## config.mk

```make
export PLATFORM = ihp-sg13g2
export DESIGN_NAME = mac_feeder
export DESIGN_NICKNAME = d
export VERILOG_FILES = /design/src/rtl/mac_feeder.sv
export SDC_FILE = /design/constraint.sdc
export NUM_CORES = 1
export LEC_CHECK = 0
export BUFFER_PORTS_ARGS = -buffer_cell sg13g2_buf_2
export CAP_MARGIN = 20
export CORE_MARGIN = 20
export CORE_UTILIZATION = 61
export CTS_CLUSTER_DIAMETER = 120
export DETAILED_ROUTE_END_ITERATION = 12
export HOLD_SLACK_MARGIN = 0.05
export PLACE_DENSITY = 0.82
export SLEW_MARGIN = 20
export SYNTH_ARGS = -nofsm -noshare
export SYNTH_HDL_FRONTEND = slang
export SYNTH_SLANG_ARGS = --single-unit
```

## constraint.sdc

```tcl
create_clock -name clk -period 3.19 [get_ports clk]
set_input_delay 0 -clock clk [delete_from_list [all_inputs] [get_ports clk]]
set_output_delay 0 -clock clk [all_outputs]
set_load 0.1 [all_outputs]
```

## src/rtl/mac_feeder.sv

```systemverilog
// mac_feeder: feeds registered signed products and load/accumulate strobes
// to a PW-bit accumulator for one NUM_IN-element dot product.
// Optional build macro MAC_ZERO_SKIP_EN: suppresses the strobe for
// non-first pairs with a zero operand (power saving; same final sum).
module mac_feeder #(
  parameter int unsigned DW     = 8,
  parameter int unsigned PW     = 21,
  parameter int unsigned NUM_IN = 62,
  parameter int unsigned IW     = 6
) (
  input  logic          clk,
  input  logic          rst,
  input  logic          start,
  input  logic [DW-1:0] x_in,
  input  logic [DW-1:0] w_in,
  input  logic          in_valid,
  output logic          in_ready,
  output logic [IW-1:0] idx,
  output logic [PW-1:0] prod_out,
  output logic          acc_ld,
  output logic          acc_en,
  output logic          busy,
  output logic          done
);

  typedef enum logic [1:0] {StIdle, StRun, StFlush, StDone} state_e;

  localparam logic [IW-1:0] LastIdx = IW'(NUM_IN - 1);

  state_e        state_q, state_d;
  logic [IW-1:0] idx_q, idx_d;
  logic [PW-1:0] prod_q, prod_d;
  logic          ld_q, ld_d;
  logic          en_q, en_d;

  logic                   accept;
  logic                   is_first;
  logic                   is_last;
  logic                   skip;
  logic signed [2*DW-1:0] prod_full;
  logic        [PW-1:0]   prod_ext;

  assign accept    = in_valid && (state_q == StRun);
  assign is_first  = (idx_q == '0);
  assign is_last   = (idx_q == LastIdx);
  assign prod_full = $signed(x_in) * $signed(w_in);
  assign prod_ext  = {{(PW - 2*DW){prod_full[2*DW-1]}}, prod_full};

`ifdef MAC_ZERO_SKIP_EN
  // Pair 0 always loads so a stale sum is overwritten even by a zero product.
  assign skip = !is_first && ((x_in == '0) || (w_in == '0));
`else
  assign skip = 1'b0;
`endif

  // Next-state, index, product and strobe decode.
  always_comb begin
    state_d = state_q;
    idx_d   = idx_q;
    prod_d  = prod_q;
    ld_d    = 1'b0;
    en_d    = 1'b0;
    unique case (state_q)
      StIdle: begin
        if (start) state_d = StRun;
      end
      StRun: begin
        if (accept) begin
          idx_d = is_last ? '0 : idx_q + 1'b1;
          if (!skip) begin
            prod_d = prod_ext;
            ld_d   = is_first;
            en_d   = !is_first;
          end
          if (is_last) state_d = StFlush;
        end
      end
      StFlush: state_d = StDone;
      StDone:  state_d = StIdle;
      default: state_d = StIdle;
    endcase
  end

  // State and output registers with synchronous active-low reset.
  always_ff @(posedge clk) begin
    if (!rst) begin
      state_q <= StIdle;
      idx_q   <= '0;
      prod_q  <= '0;
      ld_q    <= 1'b0;
      en_q    <= 1'b0;
    end else begin
      state_q <= state_d;
      idx_q   <= idx_d;
      prod_q  <= prod_d;
      ld_q    <= ld_d;
      en_q    <= en_d;
    end
  end

  assign in_ready = (state_q == StRun);
  assign busy     = (state_q == StRun) || (state_q == StFlush);
  assign done     = (state_q == StDone);
  assign idx      = idx_q;
  assign prod_out = prod_q;
  assign acc_ld   = ld_q;
  assign acc_en   = en_q;

endmodule
```

# Word-level counts from Yosys, hierarchy flattened
# Cells that the tools add are included.
classes:
  add_sub_neg: 1
  n_mul: 1
  eq_ne: 7
  muxes: 5
  n_reduce_logical: 8
ops:
  columns: ["operator", "count"]
  rows:
  - ["multiplier 8 x 8 -> 16 bit", 1]
  - ["one-hot mux 2 bit (4 select lines)", 1]
  - ["adder 6 x 1 -> 6 bit, second input constant", 1]
  - ["== test 6 bit, second input constant", 1]
  - ["logical NOT 6 bit", 1]
  - ["two-way mux 2 bit", 3]
  - ["two-way mux 6 bit", 1]
  - ["AND reduction 3 bit", 2]
  - ["== test 2 bit, second input constant", 2]
  - ["!= test 2 x 1 -> 1 bit, second input constant", 2]
  - ["== test 2 x 1 -> 1 bit, second input constant", 1]
  - ["logical NOT 2 bit", 1]
  - ["!= test 2 bit, second input constant", 1]
  - ["AND reduction 2 bit", 1]
  - ["logical AND 1 bit", 1]
  - ["logical NOT 1 bit", 1]
  - ["logical OR 1 bit", 1]
word_totals:
  reg_bits: 26
  in_bits: 20
  out_inout_bits: 32
  elab_cells: 27

# Longest topological paths before layout
# Gate-level depths: netlist of run 1.
logic_depth:
  ltp_word: 4
  mapped_depth: 19
  ltp_nobuf: 15

# Worst setup path after synthesis of run 1
# Ideal clock, no wire load.
synth_timing:
  path_kind: "input -> register"
  from: "in w_in[1]"
  to: "reg prod_q[15] (netlist: prod_out[15])"
  setup_ns: 0.120
  t_arrival_ns: 2.099
  required_ns: 3.070
  setup_slack_ns: 0.971
  cell_stages: 18
  n_path_buf: 3
  cell_sequence: "buf_2 > and2_1 > buf_1 > a21o_1 > a21oi_1 > xnor2_1 > xor2_1 > xnor2_1 > a221oi_1 > or2_1 > buf_4 > o21ai_1 > nand4_1 > a221oi_1 > o21ai_1 > a21o_1 > a22oi_1 > nor2b_1"
synth_via:
  elab_chain_len: 1
synth_lines:
  columns: ["item", "line", "rtl"]
  rows:
  - ["start: declaration", "15", "input logic [DW-1:0] w_in,"]
  - ["multiplier 8 x 8 -> 16 bit", "46", "assign prod_full = $signed(x_in) * $signed(w_in);"]
  - ["end signal: assignment", "95", "prod_q <= prod_d;"]
  - ["end: declaration", "32", "logic [PW-1:0] prod_q, prod_d;"]
# No other way between the ends.
# A chain may end at the register's enable or synchronous reset.

# Worst setup path in the final report of run 1
layout_timing:
  from: "in w_in[3]"
  to: "reg prod_q[15] (netlist: prod_out[15])"
# The elaborated chain is that of the path after synthesis.

==> results of run 1 <==
## critical path: stages
cell and delay (ps):
buf_2 70, buf_1 120, buf_1 190, xnor2_1 190, xnor2_1 150, nand2_1 230, xnor2_1 210, a21oi_1 160
nor3_1 80, nor4_1 310, a22oi_1 150, and2_1 100, a221oi_1 230, o21ai_1 130, a21o_1 150, a22oi_1 80
nor2b_1 40
## cell type report
class                      count  share of cell area, %
sequential                    26                   15.1
clock inverter                 2                  0.129
clock buffer                   5                  0.863
tie                           26                   2.24
multi-input combinational    585                   70.3
inverter                      24                   1.55
timing repair buffer          99                   9.75
## per-layer routing
layer	vias to the layer above	global-route usage [%]	part of all wire, %
Metal4	4	0.583	6.2
Metal5	-	0	0.044
Metal1	2477	-	-
Metal2	2094	24.1	52
Metal3	175	13.0	41
## sequential cells by signal (all words and copies together), names as in the netlist
| register | cells |
|---|---|
| acc_ld | 1 |
| idx | 6 |
| prod_out | 16 |
| state_q | 2 |
| acc_en | 1 |
## cells in the mapped netlist
| cell | count |
|---|---|
| nand3b_1 | 6 |
| buf_8 | 3 |
| or4_1 | 1 |
| o21ai_1 | 75 |
| nand2b_1 | 12 |
| and3_1 | 4 |
| and4_1 | 3 |
| tiehi | 1 |
| buf_4 | 2 |
| nor2b_1 | 18 |
| nor2_1 | 52 |
| buf_2 | 18 |
| a21o_1 | 10 |
| a22oi_1 | 26 |
| nand2_2 | 1 |
| dfrbpq_1 | 26 |
| xor2_1 | 33 |
| inv_1 | 24 |
| a221oi_1 | 11 |
| nand2_1 | 94 |
| buf_1 | 33 |
| xnor2_1 | 79 |
| nor4_1 | 8 |
| nand3_1 | 16 |
| nor3_1 | 17 |
| a21oi_1 | 56 |
| and2_1 | 36 |
| nand4_1 | 9 |
| mux2_1 | 3 |
| or2_1 | 15 |
## cells in the final DEF (no fill, tap or decap), types with 16 or more instances in the layout
master | synthesis | routed
and2_1 | 36 | 36
nor2b_1 | 18 | 18
buf_2 | 18 | 51
a22oi_1 | 26 | 26
tiehi | 1 | 26
nor2_1 | 52 | 52
a21oi_1 | 56 | 56
nand3_1 | 16 | 16
dfrbpq_1 | 26 | 26
xnor2_1 | 79 | 79
nor3_1 | 17 | 17
xor2_1 | 33 | 33
inv_1 | 24 | 26
nand2_1 | 94 | 94
o21ai_1 | 75 | 75
buf_1 | 33 | 47
## logic make-up after synthesis
family	Yosys count	synth area share, %
AOI/OAI and AO/OA	178	22.5
buffers and inverters	80	8.09
DFF	26	16.3
and+or+nand+nor	292	31.6
xor gates and xnor gates	112	20.8
other	1	0.0927
muxes	3	0.695
## worst max path at each step
stage / cells past startpoint / slack, ps / start / end
after floorplan: 18 / 970 / w_in[1] / prod_out[15]$_SDFFE_PN0P_
after global placement: 17 / 600 / w_in[4] / prod_out[15]$_SDFFE_PN0P_
after detailed placement: 18 / 510 / w_in[3] / prod_out[15]$_SDFFE_PN0P_
after CTS: 18 / 730 / w_in[3] / prod_out[15]$_SDFFE_PN0P_
after global routing: 17 / 480 / w_in[5] / prod_out[15]$_SDFFE_PN0P_
final: 17 / 670 / w_in[3] / prod_out[15]$_SDFFE_PN0P_
## power by group through the flow
stage	combinational (mW)	clock, mW	sequential (mW)
floorplan	0.759	0	0.608
global placement	0.995	0	0.503
detailed placement	1.02	0	0.504
CTS	1.02	0.134	0.498
global route	1.13	0.145	0.499
finish	1.03	0.129	0.497
==> reports/results.ini, run 1 <==
[final_layout]
seq_area_sq_mm=0.00127
n_fill_cell=672
fin_area_sq_mm=0.00841
diodes=0
multiInputGateArea_sq_mm=0.00591
fin_cells=767
drive_above_1_share_pct=7.43
nNetsFinal=787
area_delta_synth_final_pct=7.44
finish.utilization_pct=68.0

[yosys]
ys_ff_latch=26
synth_area_leaders=dfrbpq_1 16%, xnor2_1 15%, nand2_1 8.7%
synth.top_cell.area_share_pct=16.3
synth_area_sq_mm=0.00783
ys_types=30
synth_top_area_cell=dfrbpq_1
synthCells=692
avgSynthCellArea_sq_um=11.3
ys_warn_count=1
ys_seq_area_share_pct=16.3

[routing]
vias=4750
totalWireLength_mm=15.9
first_iter_violations=282
wl_metal4_microns=990
wl_per_cell_microns=20.7
dr_wl_metal3_mm=6.56
wl_metal2_mm=8.33
remaining_drc_errors=0
dr.pass1.iters=4
viasPerCell=6.19
antenna_left=0

[floorplanning]
coreArea_sq_mm=0.0124
initial_core_util_pct=63.3
fp.dieW_microns=153
dieArea_sq_mm=0.0235
ios=52
tap_cells=0
die_h_microns=153
rows=29

[power_and_ir_drop]
pwr-share-seq_pct=30.0
ir_drop_mv=3.82
pwr-share-clk_pct=7.8
fin_total_pwr_mw=1.66
powerDensity_mw_per_mm2=197
leakage_nw=282
p_switching_mw=0.729
p_int_mw=0.929
power.share.combinational_pct=62.2
power_switching_share_pct=44.0

[clocking]
clock_latency_ps=190
hold_buffers=1
cts_root_buf=buf_4
cts_resized=0
cts_tree=done
clkTransAtPathRegs_ps=50
cts_num_sinks=26
cts_made_buffers=5
ctsLongestPathBuffers=2
postCtsSetupBuffers=0
htreeDepth=2

[sta]
grt_setup_unrepaired=false
slew_violations=0
final-setup-viol-count=0
post-route-period-util_pct=79.0
relSlewSlack_pct=87.1
hold_violations=0
whs_ps=97.1
setup_ws_ps=670
finalClockSkew_ps=1.48
drv_fanout=0
setup_tns_ps=0
worst_pin_slew_ps=323
period_needed_ps=2520
fmax_mhz=397

[critical_path]
reg2regPathDepth=8
worst-endpoint-arrival_ps=2610
cp_max_fo=7
r2r_start=state_q[0]$_SDFFE_PN0P_
end_kind=register
worst_setup_path_start_kind=primary input
path_class=in -> reg
cp.required_ps=3270
reg2reg_slack_ps=1550
reg2reg_to=state_q[0]$_SDFFE_PN0P_

[grt]
grt_pass1_vias=4461
grt-ovfl-total=0
antenna_found_initial=0
grt_max_degree=9
grt_first_pass_wirelength_mm=26.1
grt_use_total_pct=9.06

[job]
maxCapViolCount=0

[placed_design]
placed_cells=759
dp_slack_ps=514
gp_congestion=0.576
hpwlAfterDp_mm=13.1
place_area_sq_mm=0.00831
port_buffers=51

[outcome]
outcome=finished, final reports clean

[hold_path]
hold_class=in -> reg
min_to=state_q[0]$_SDFFE_PN0P_
holdPathStages=3
hold_start=start

Power figures use the tool's default switching activity.
==> inputs of run 2 (changes only) <==
Clock period 3.19 ns to 2.6 ns, I/O delays scaled along.
==> reports/results.ini, run 2 (synthesized netlist as in run 1, its figures left out) <==
[final_layout]
nNetsFinal=803  ; +2.0%
layout_common_cells=94 x nand2_1, 79 x xnor2_1, 75 x o21ai_1, 57 x buf_1
drive_above_1_share_pct=8.05  ; +0.61 points
area_delta_synth_final_pct=9.13
final_common_cell=nand2_1
finish.utilization_pct=69.1  ; +1.1 points
fin_cells=783  ; +2.1%
diodes=0  ; unchanged
largest_reg_flops=16  ; unchanged

[power_and_ir_drop]
powerDensity_mw_per_mm2=240  ; +22%
pwr-share-clk_pct=7.7  ; about the same
leakage_nw=280  ; -0.71%
ir_drop_mv=7.97  ; +110%
p_switching_mw=0.905  ; +24%
pwr-share-seq_pct=29.7  ; -0.3 points
power.share.combinational_pct=62.6  ; +0.4 points
power_switching_share_pct=44.1  ; +0.076 points
p_int_mw=1.15  ; +24%

[critical_path]
path_cells=buf_2, buf_1, nand2_1, xor2_1, xnor2_1, xor2_1, xnor2_1, a21oi_1, a221oi_1, xnor2_1, nand3_1, a21oi_1, a221oi_1, o21ai_1, a21o_1, nand4_1, nand2_1
critical_path.max_stage_delay_ps=260  ; -50 ps
worst-endpoint-arrival_ps=2400  ; -210 ps
end_kind=register
worst_setup_path_start_kind=primary input
cp_num_buf_inv=2  ; -1
timing.critical_path.mode_cell=xnor2_1
cp_slowest_cell=a221oi_1
critPathTopFamily=XOR/XNOR gates
cp_max_fo=6  ; -1
cp.required_ps=2680  ; -590 ps
path_class=in -> reg

[floorplanning]
coreArea_sq_mm=0.0124  ; unchanged
initial_core_util_pct=63.3  ; unchanged
dieArea_sq_mm=0.0235  ; unchanged
tap_cells=0  ; unchanged
die_h_microns=153  ; unchanged
fp.dieW_microns=153  ; unchanged
rows=29  ; unchanged
ios=52  ; unchanged

[placed_design]
placed_cells=775  ; +2.1%
gp_congestion=0.551  ; -4.4%
port_buffers=51  ; unchanged
hpwlAfterDp_mm=13.5  ; +2.9%

[sta]
grt_setup_unrepaired=false
worst_pin_slew_ps=322  ; -0.759 ps
relSlewSlack_pct=87.2  ; about the same
period_needed_ps=2330
finalClockSkew_ps=3.25  ; +1.77 ps
slew_violations=0  ; unchanged
setup_tns_ps=0  ; unchanged
final-setup-viol-count=0  ; unchanged
fmax_mhz=430
post-route-period-util_pct=89.5
hold_violations=0  ; unchanged
drv_fanout=0  ; unchanged

[clocking]
ctsLongestPathBuffers=2  ; unchanged
htreeDepth=2  ; unchanged
clock_latency_ps=190  ; about the same
cts_tree=done
cts_num_sinks=26  ; unchanged
cts_made_buffers=5  ; unchanged
cts_root_buf=buf_4
postCtsSetupBuffers=0  ; unchanged
clkTransAtPathRegs_ps=50  ; about the same

[grt]
grt_use_total_pct=9.06  ; unchanged
grt-ovfl-total=0  ; unchanged
antenna_found_initial=0  ; unchanged
grt_pass1_vias=4509  ; +1.1%
grt_first_pass_wirelength_mm=26.2  ; +0.30%
grt_max_degree=9  ; unchanged

[routing]
remaining_drc_errors=0  ; unchanged
viasPerCell=6.29  ; +1.6%
dr.pass1.iters=5  ; +1
first_iter_violations=263  ; -6.7%
vias=4925  ; +3.7%
antenna_left=0  ; unchanged
wl_per_cell_microns=20.5  ; -0.95%
totalWireLength_mm=16.1  ; +1.1%

[job]
maxCapViolCount=0  ; unchanged

[hold_path]
hold_class=in -> reg

[outcome]
outcome=finished, final reports clean

==> run 2: cell count changes in the layout (fill, tap and decap cells not counted) <==
cell	delta
buf_1	+10
buf_2	+5
buf_4	+1
==> run 2: repair_timing <==
action	CTS	global route
resized for setup	0	0
hold buffers	1	0
hold endpoints to repair	4	0
==> run 2: power by group through the flow <==
stage	clock network, mW	logic, mW	registers [mW]
2_1_floorplan	0	0.932	0.746
3_3_place_gp	0	1.23	0.616
3_5_place_dp	0	1.27	0.617
4_1_cts	0.163	1.28	0.609
5_1_grt	0.175	1.40	0.611
6_report	0.158	1.29	0.609
==> run 2: layout make-up <==
| cell class | count | area (sq um) |
|---|---|---|
| clock inverter | 2 | 10.9 |
| tie | 26 | 189 |
| timing repair buffer | 115 | 953 |
| multi-input combinational | 585 | 5910 |
| inverter | 24 | 131 |
| clock buffer | 5 | 72.6 |
| fill | 653 | 3820 |
| sequential | 26 | 1270 |
==> run 2: through the flow <==
step | total power, mW | hold WS (ps) | worst slack, ps | instance area [sq um]
CTS | 2.05 | 99.4 | 318 | 8540
global placement | 1.85 | 181 | 191 | 8440
floorplan | 1.68 | 215 | 381 | 8010
global route | 2.18 | 99.4 | 32.7 | 8540
finish | 2.05 | 101 | 274 | 8540
detailed placement | 1.89 | 188 | 116 | 8440
==> run 2: worst reg2reg max path: cells and delay by family (launching register included) <==
kind / cells / stage delay (ps)
DFF: 1 / 230
and+or+nand+nor: 8 / 1260
==> run 2: worst paths after layout <==
path	cells past startpoint	slack, ps	from	end
worst max-delay path	17	270	w_in[5]	prod_out[14]$_SDFFE_PN0P_
worst max register to register	8	1000	state_q[0]$_SDFFE_PN0P_	state_q[0]$_SDFFE_PN0P_
worst min register to register	2	310	prod_out[14]$_SDFFE_PN0P_	prod_out[14]$_SDFFE_PN0P_
worst min-delay path	3	100	start	state_q[0]$_SDFFE_PN0P_
==> run 2: routing by layer <==
metal | vias up | GRT usage [%] | wire length [microns]
Metal5 | - | 0 | 32
Metal2 | 2203 | 24.4 | 8640
Metal1 | 2510 | - | -
Metal4 | 9 | 0.136 | 802
Metal3 | 203 | 13.1 | 6580
==> inputs of run 3 (changes only) <==
Settings changed: CORE_UTILIZATION 61 to 50, CTS_BUF_LIST set to sg13g2_buf_2, PLACE_DENSITY 0.82 to 0.69, REMOVE_ABC_BUFFERS set to 1.
==> reports/results.ini, run 3 (synthesized netlist as in run 1, its figures left out) <==
[outcome]
outcome=finished, final reports clean

[final_layout]
nNetsFinal=809  ; +0.75%
drive_above_1_share_pct=7.98  ; -0.061 points
diodes=0  ; unchanged
n_fill_cell=930  ; +42%
largest_reg_flops=16  ; unchanged
area_delta_synth_final_pct=9.46
layout_common_cells=94 x nand2_1, 79 x xnor2_1, 75 x o21ai_1, 63 x buf_1, 61 x buf_2
final_common_cell=nand2_1

[placed_design]
gp_congestion=0.528  ; -4.1%
port_buffers=51  ; unchanged
hpwlAfterDp_mm=13.3  ; -1.7%

[sta]
hold_violations=0  ; unchanged
fmax_mhz=424  ; -1.4%
finalClockSkew_ps=7.34  ; +4.09 ps
slew_violations=0  ; unchanged
post-route-period-util_pct=90.8  ; +1.3 points
relSlewSlack_pct=88.9  ; +1.7 points
worst_pin_slew_ps=279  ; -42.9 ps
setup_tns_ps=0  ; unchanged
final-setup-viol-count=0  ; unchanged
grt_setup_unrepaired=false
drv_fanout=0  ; unchanged
period_needed_ps=2360  ; +33.5 ps

[critical_path]
cp.required_ps=2710  ; +30 ps
critical_path.max_stage_delay_ps=260  ; about the same
cp_max_fo=7  ; +1
critPathTopFamily=compound AO/OA/AOI/OAI gates
worst-endpoint-arrival_ps=2470  ; +70 ps
cp_slowest_cell=a221oi_1
cp_num_buf_inv=2  ; unchanged
worst_setup_path_start_kind=primary input
path_class=in -> reg
path_cells=buf_2, buf_1, nand2_1, xor2_1, xnor2_1, a21o_1, nand3_1, a21oi_1, nor3_1, nor4_1, a22oi_1, and2_1, a221oi_1, o21ai_1, a21o_1, a22oi_1, nor2b_1
end_kind=register

[power_and_ir_drop]
pwr-share-clk_pct=6.1  ; -1.6 points
powerDensity_mw_per_mm2=234  ; -2.7%
power.share.combinational_pct=63.7  ; +1.1 points
leakage_nw=433  ; +55%
p_int_mw=1.12  ; -2.9%
ir_drop_mv=5.18  ; -35%
fin_total_pwr_mw=2.00  ; -2.4%
p_switching_mw=0.888  ; -1.9%
pwr-share-seq_pct=30.1  ; +0.4 points
power_switching_share_pct=44.3  ; +0.27 points

[grt]
grt_pass1_vias=4474  ; -0.78%
grt_use_total_pct=7.69  ; -1.4 points
grt_first_pass_wirelength_mm=25.5  ; -2.6%
grt_max_degree=9  ; unchanged
grt-ovfl-total=0  ; unchanged
antenna_found_initial=0  ; unchanged

[routing]
viasPerCell=5.96  ; -5.3%
dr.pass1.iters=4  ; -1
wl_per_cell_microns=19.9  ; -3.0%
antenna_left=0  ; unchanged
totalWireLength_mm=15.7  ; -2.2%
first_iter_violations=224  ; -15%
vias=4699  ; -4.6%
remaining_drc_errors=0  ; unchanged

[clocking]
htreeDepth=2  ; unchanged
ctsLongestPathBuffers=2  ; unchanged
cts_made_buffers=5  ; unchanged
cts_num_sinks=26  ; unchanged
clock_latency_ps=200  ; about the same
cts_tree=done
clkTransAtPathRegs_ps=80  ; +30 ps
cts_root_buf=buf_2
postCtsSetupBuffers=0  ; unchanged

[floorplanning]
rows=32  ; +10%
dieArea_sq_mm=0.0273  ; +16%
ios=52  ; unchanged
initial_core_util_pct=51.9  ; -11 points
tap_cells=0  ; unchanged
die_h_microns=165  ; +7.7%
fp.dieW_microns=165  ; +7.7%
coreArea_sq_mm=0.0151  ; +22%

[job]
maxCapViolCount=0  ; unchanged

[hold_path]
hold_class=in -> reg

==> run 3: cell types whose count changed in the layout (fill, tap and decap cells not counted), sizes merged <==
cell / delta
buf: +6
==> run 3: worst reg2reg max path, stage by stage, from the launching register on <==
cell and delay [ps]:
dfrbpq_1 240, nor2b_1 190, and2_1 210, and2_1 130, and2_1 130, nand2_1 110
nor3_1 210, or4_1 140, and3_1 110
==> run 3: cell type report <==
cell class	instances	area, sq um	share of cell area (%)
clock buffers	5	45.4	0.529
clock inverters	2	10.9	0.127
inverters	24	131	1.52
multi-input cells	585	5910	69.0
flip-flops and latches	26	1270	14.9
tie cells	26	189	2.20
repair buffers	121	1010	11.7
==> run 3: timing repair <==
item                                   in CTS  in global routing
gates resized for setup                     0                  0
endpoints found under the hold margin       3                  0
hold buffers                                1                  0
==> run 3: final timing paths <==
kind	from	to	slack, ps	cells past startpoint
setup / recovery	w_in[5]	prod_out[15]$_SDFFE_PN0P_	240	17
hold / removal	start	state_q[0]$_SDFFE_PN0P_	90	3
setup reg to reg	state_q[0]$_SDFFE_PN0P_	state_q[0]$_SDFFE_PN0P_	1030	8
hold reg to reg	prod_out[14]$_SDFFE_PN0P_	prod_out[14]$_SDFFE_PN0P_	310	2
==> run 3: per-stage QoR <==
step	worst slack [ps]	instances	utilization, %	hold slack (ps)	instance area [sq um]
3_5_place_dp	32.3	781	56.3	174	8500
4_1_cts	241	789	56.8	85.4	8570
2_1_floorplan	248	661	-	84.6	7510
3_3_place_gp	163	781	56.3	173	8500
5_1_grt	19.7	789	56.8	71.4	8570
6_report	240	789	56.8	94.2	8570
==> run 3: power groups by stage <==
stage	combinational, mW	clock (mW)	sequential, mW
6_report	1.28	0.123	0.604
5_1_grt	1.40	0.146	0.604
3_5_place_dp	1.27	0	0.617
4_1_cts	1.28	0.129	0.604
2_1_floorplan	0.841	0	0.781
3_3_place_gp	1.24	0	0.616
==> run 3: routing by layer <==
metal   vias to the layer above  share of wire [%]  global-route usage [%]  wire [microns]
Metal1                     2514                  -                       -               -
Metal2                     2041                 51                    19.4            8060
Metal3                      144                 44                    12.0            6880
Metal4                        0                4.9                   0.203             765
Metal5                        -                  0                       0               0
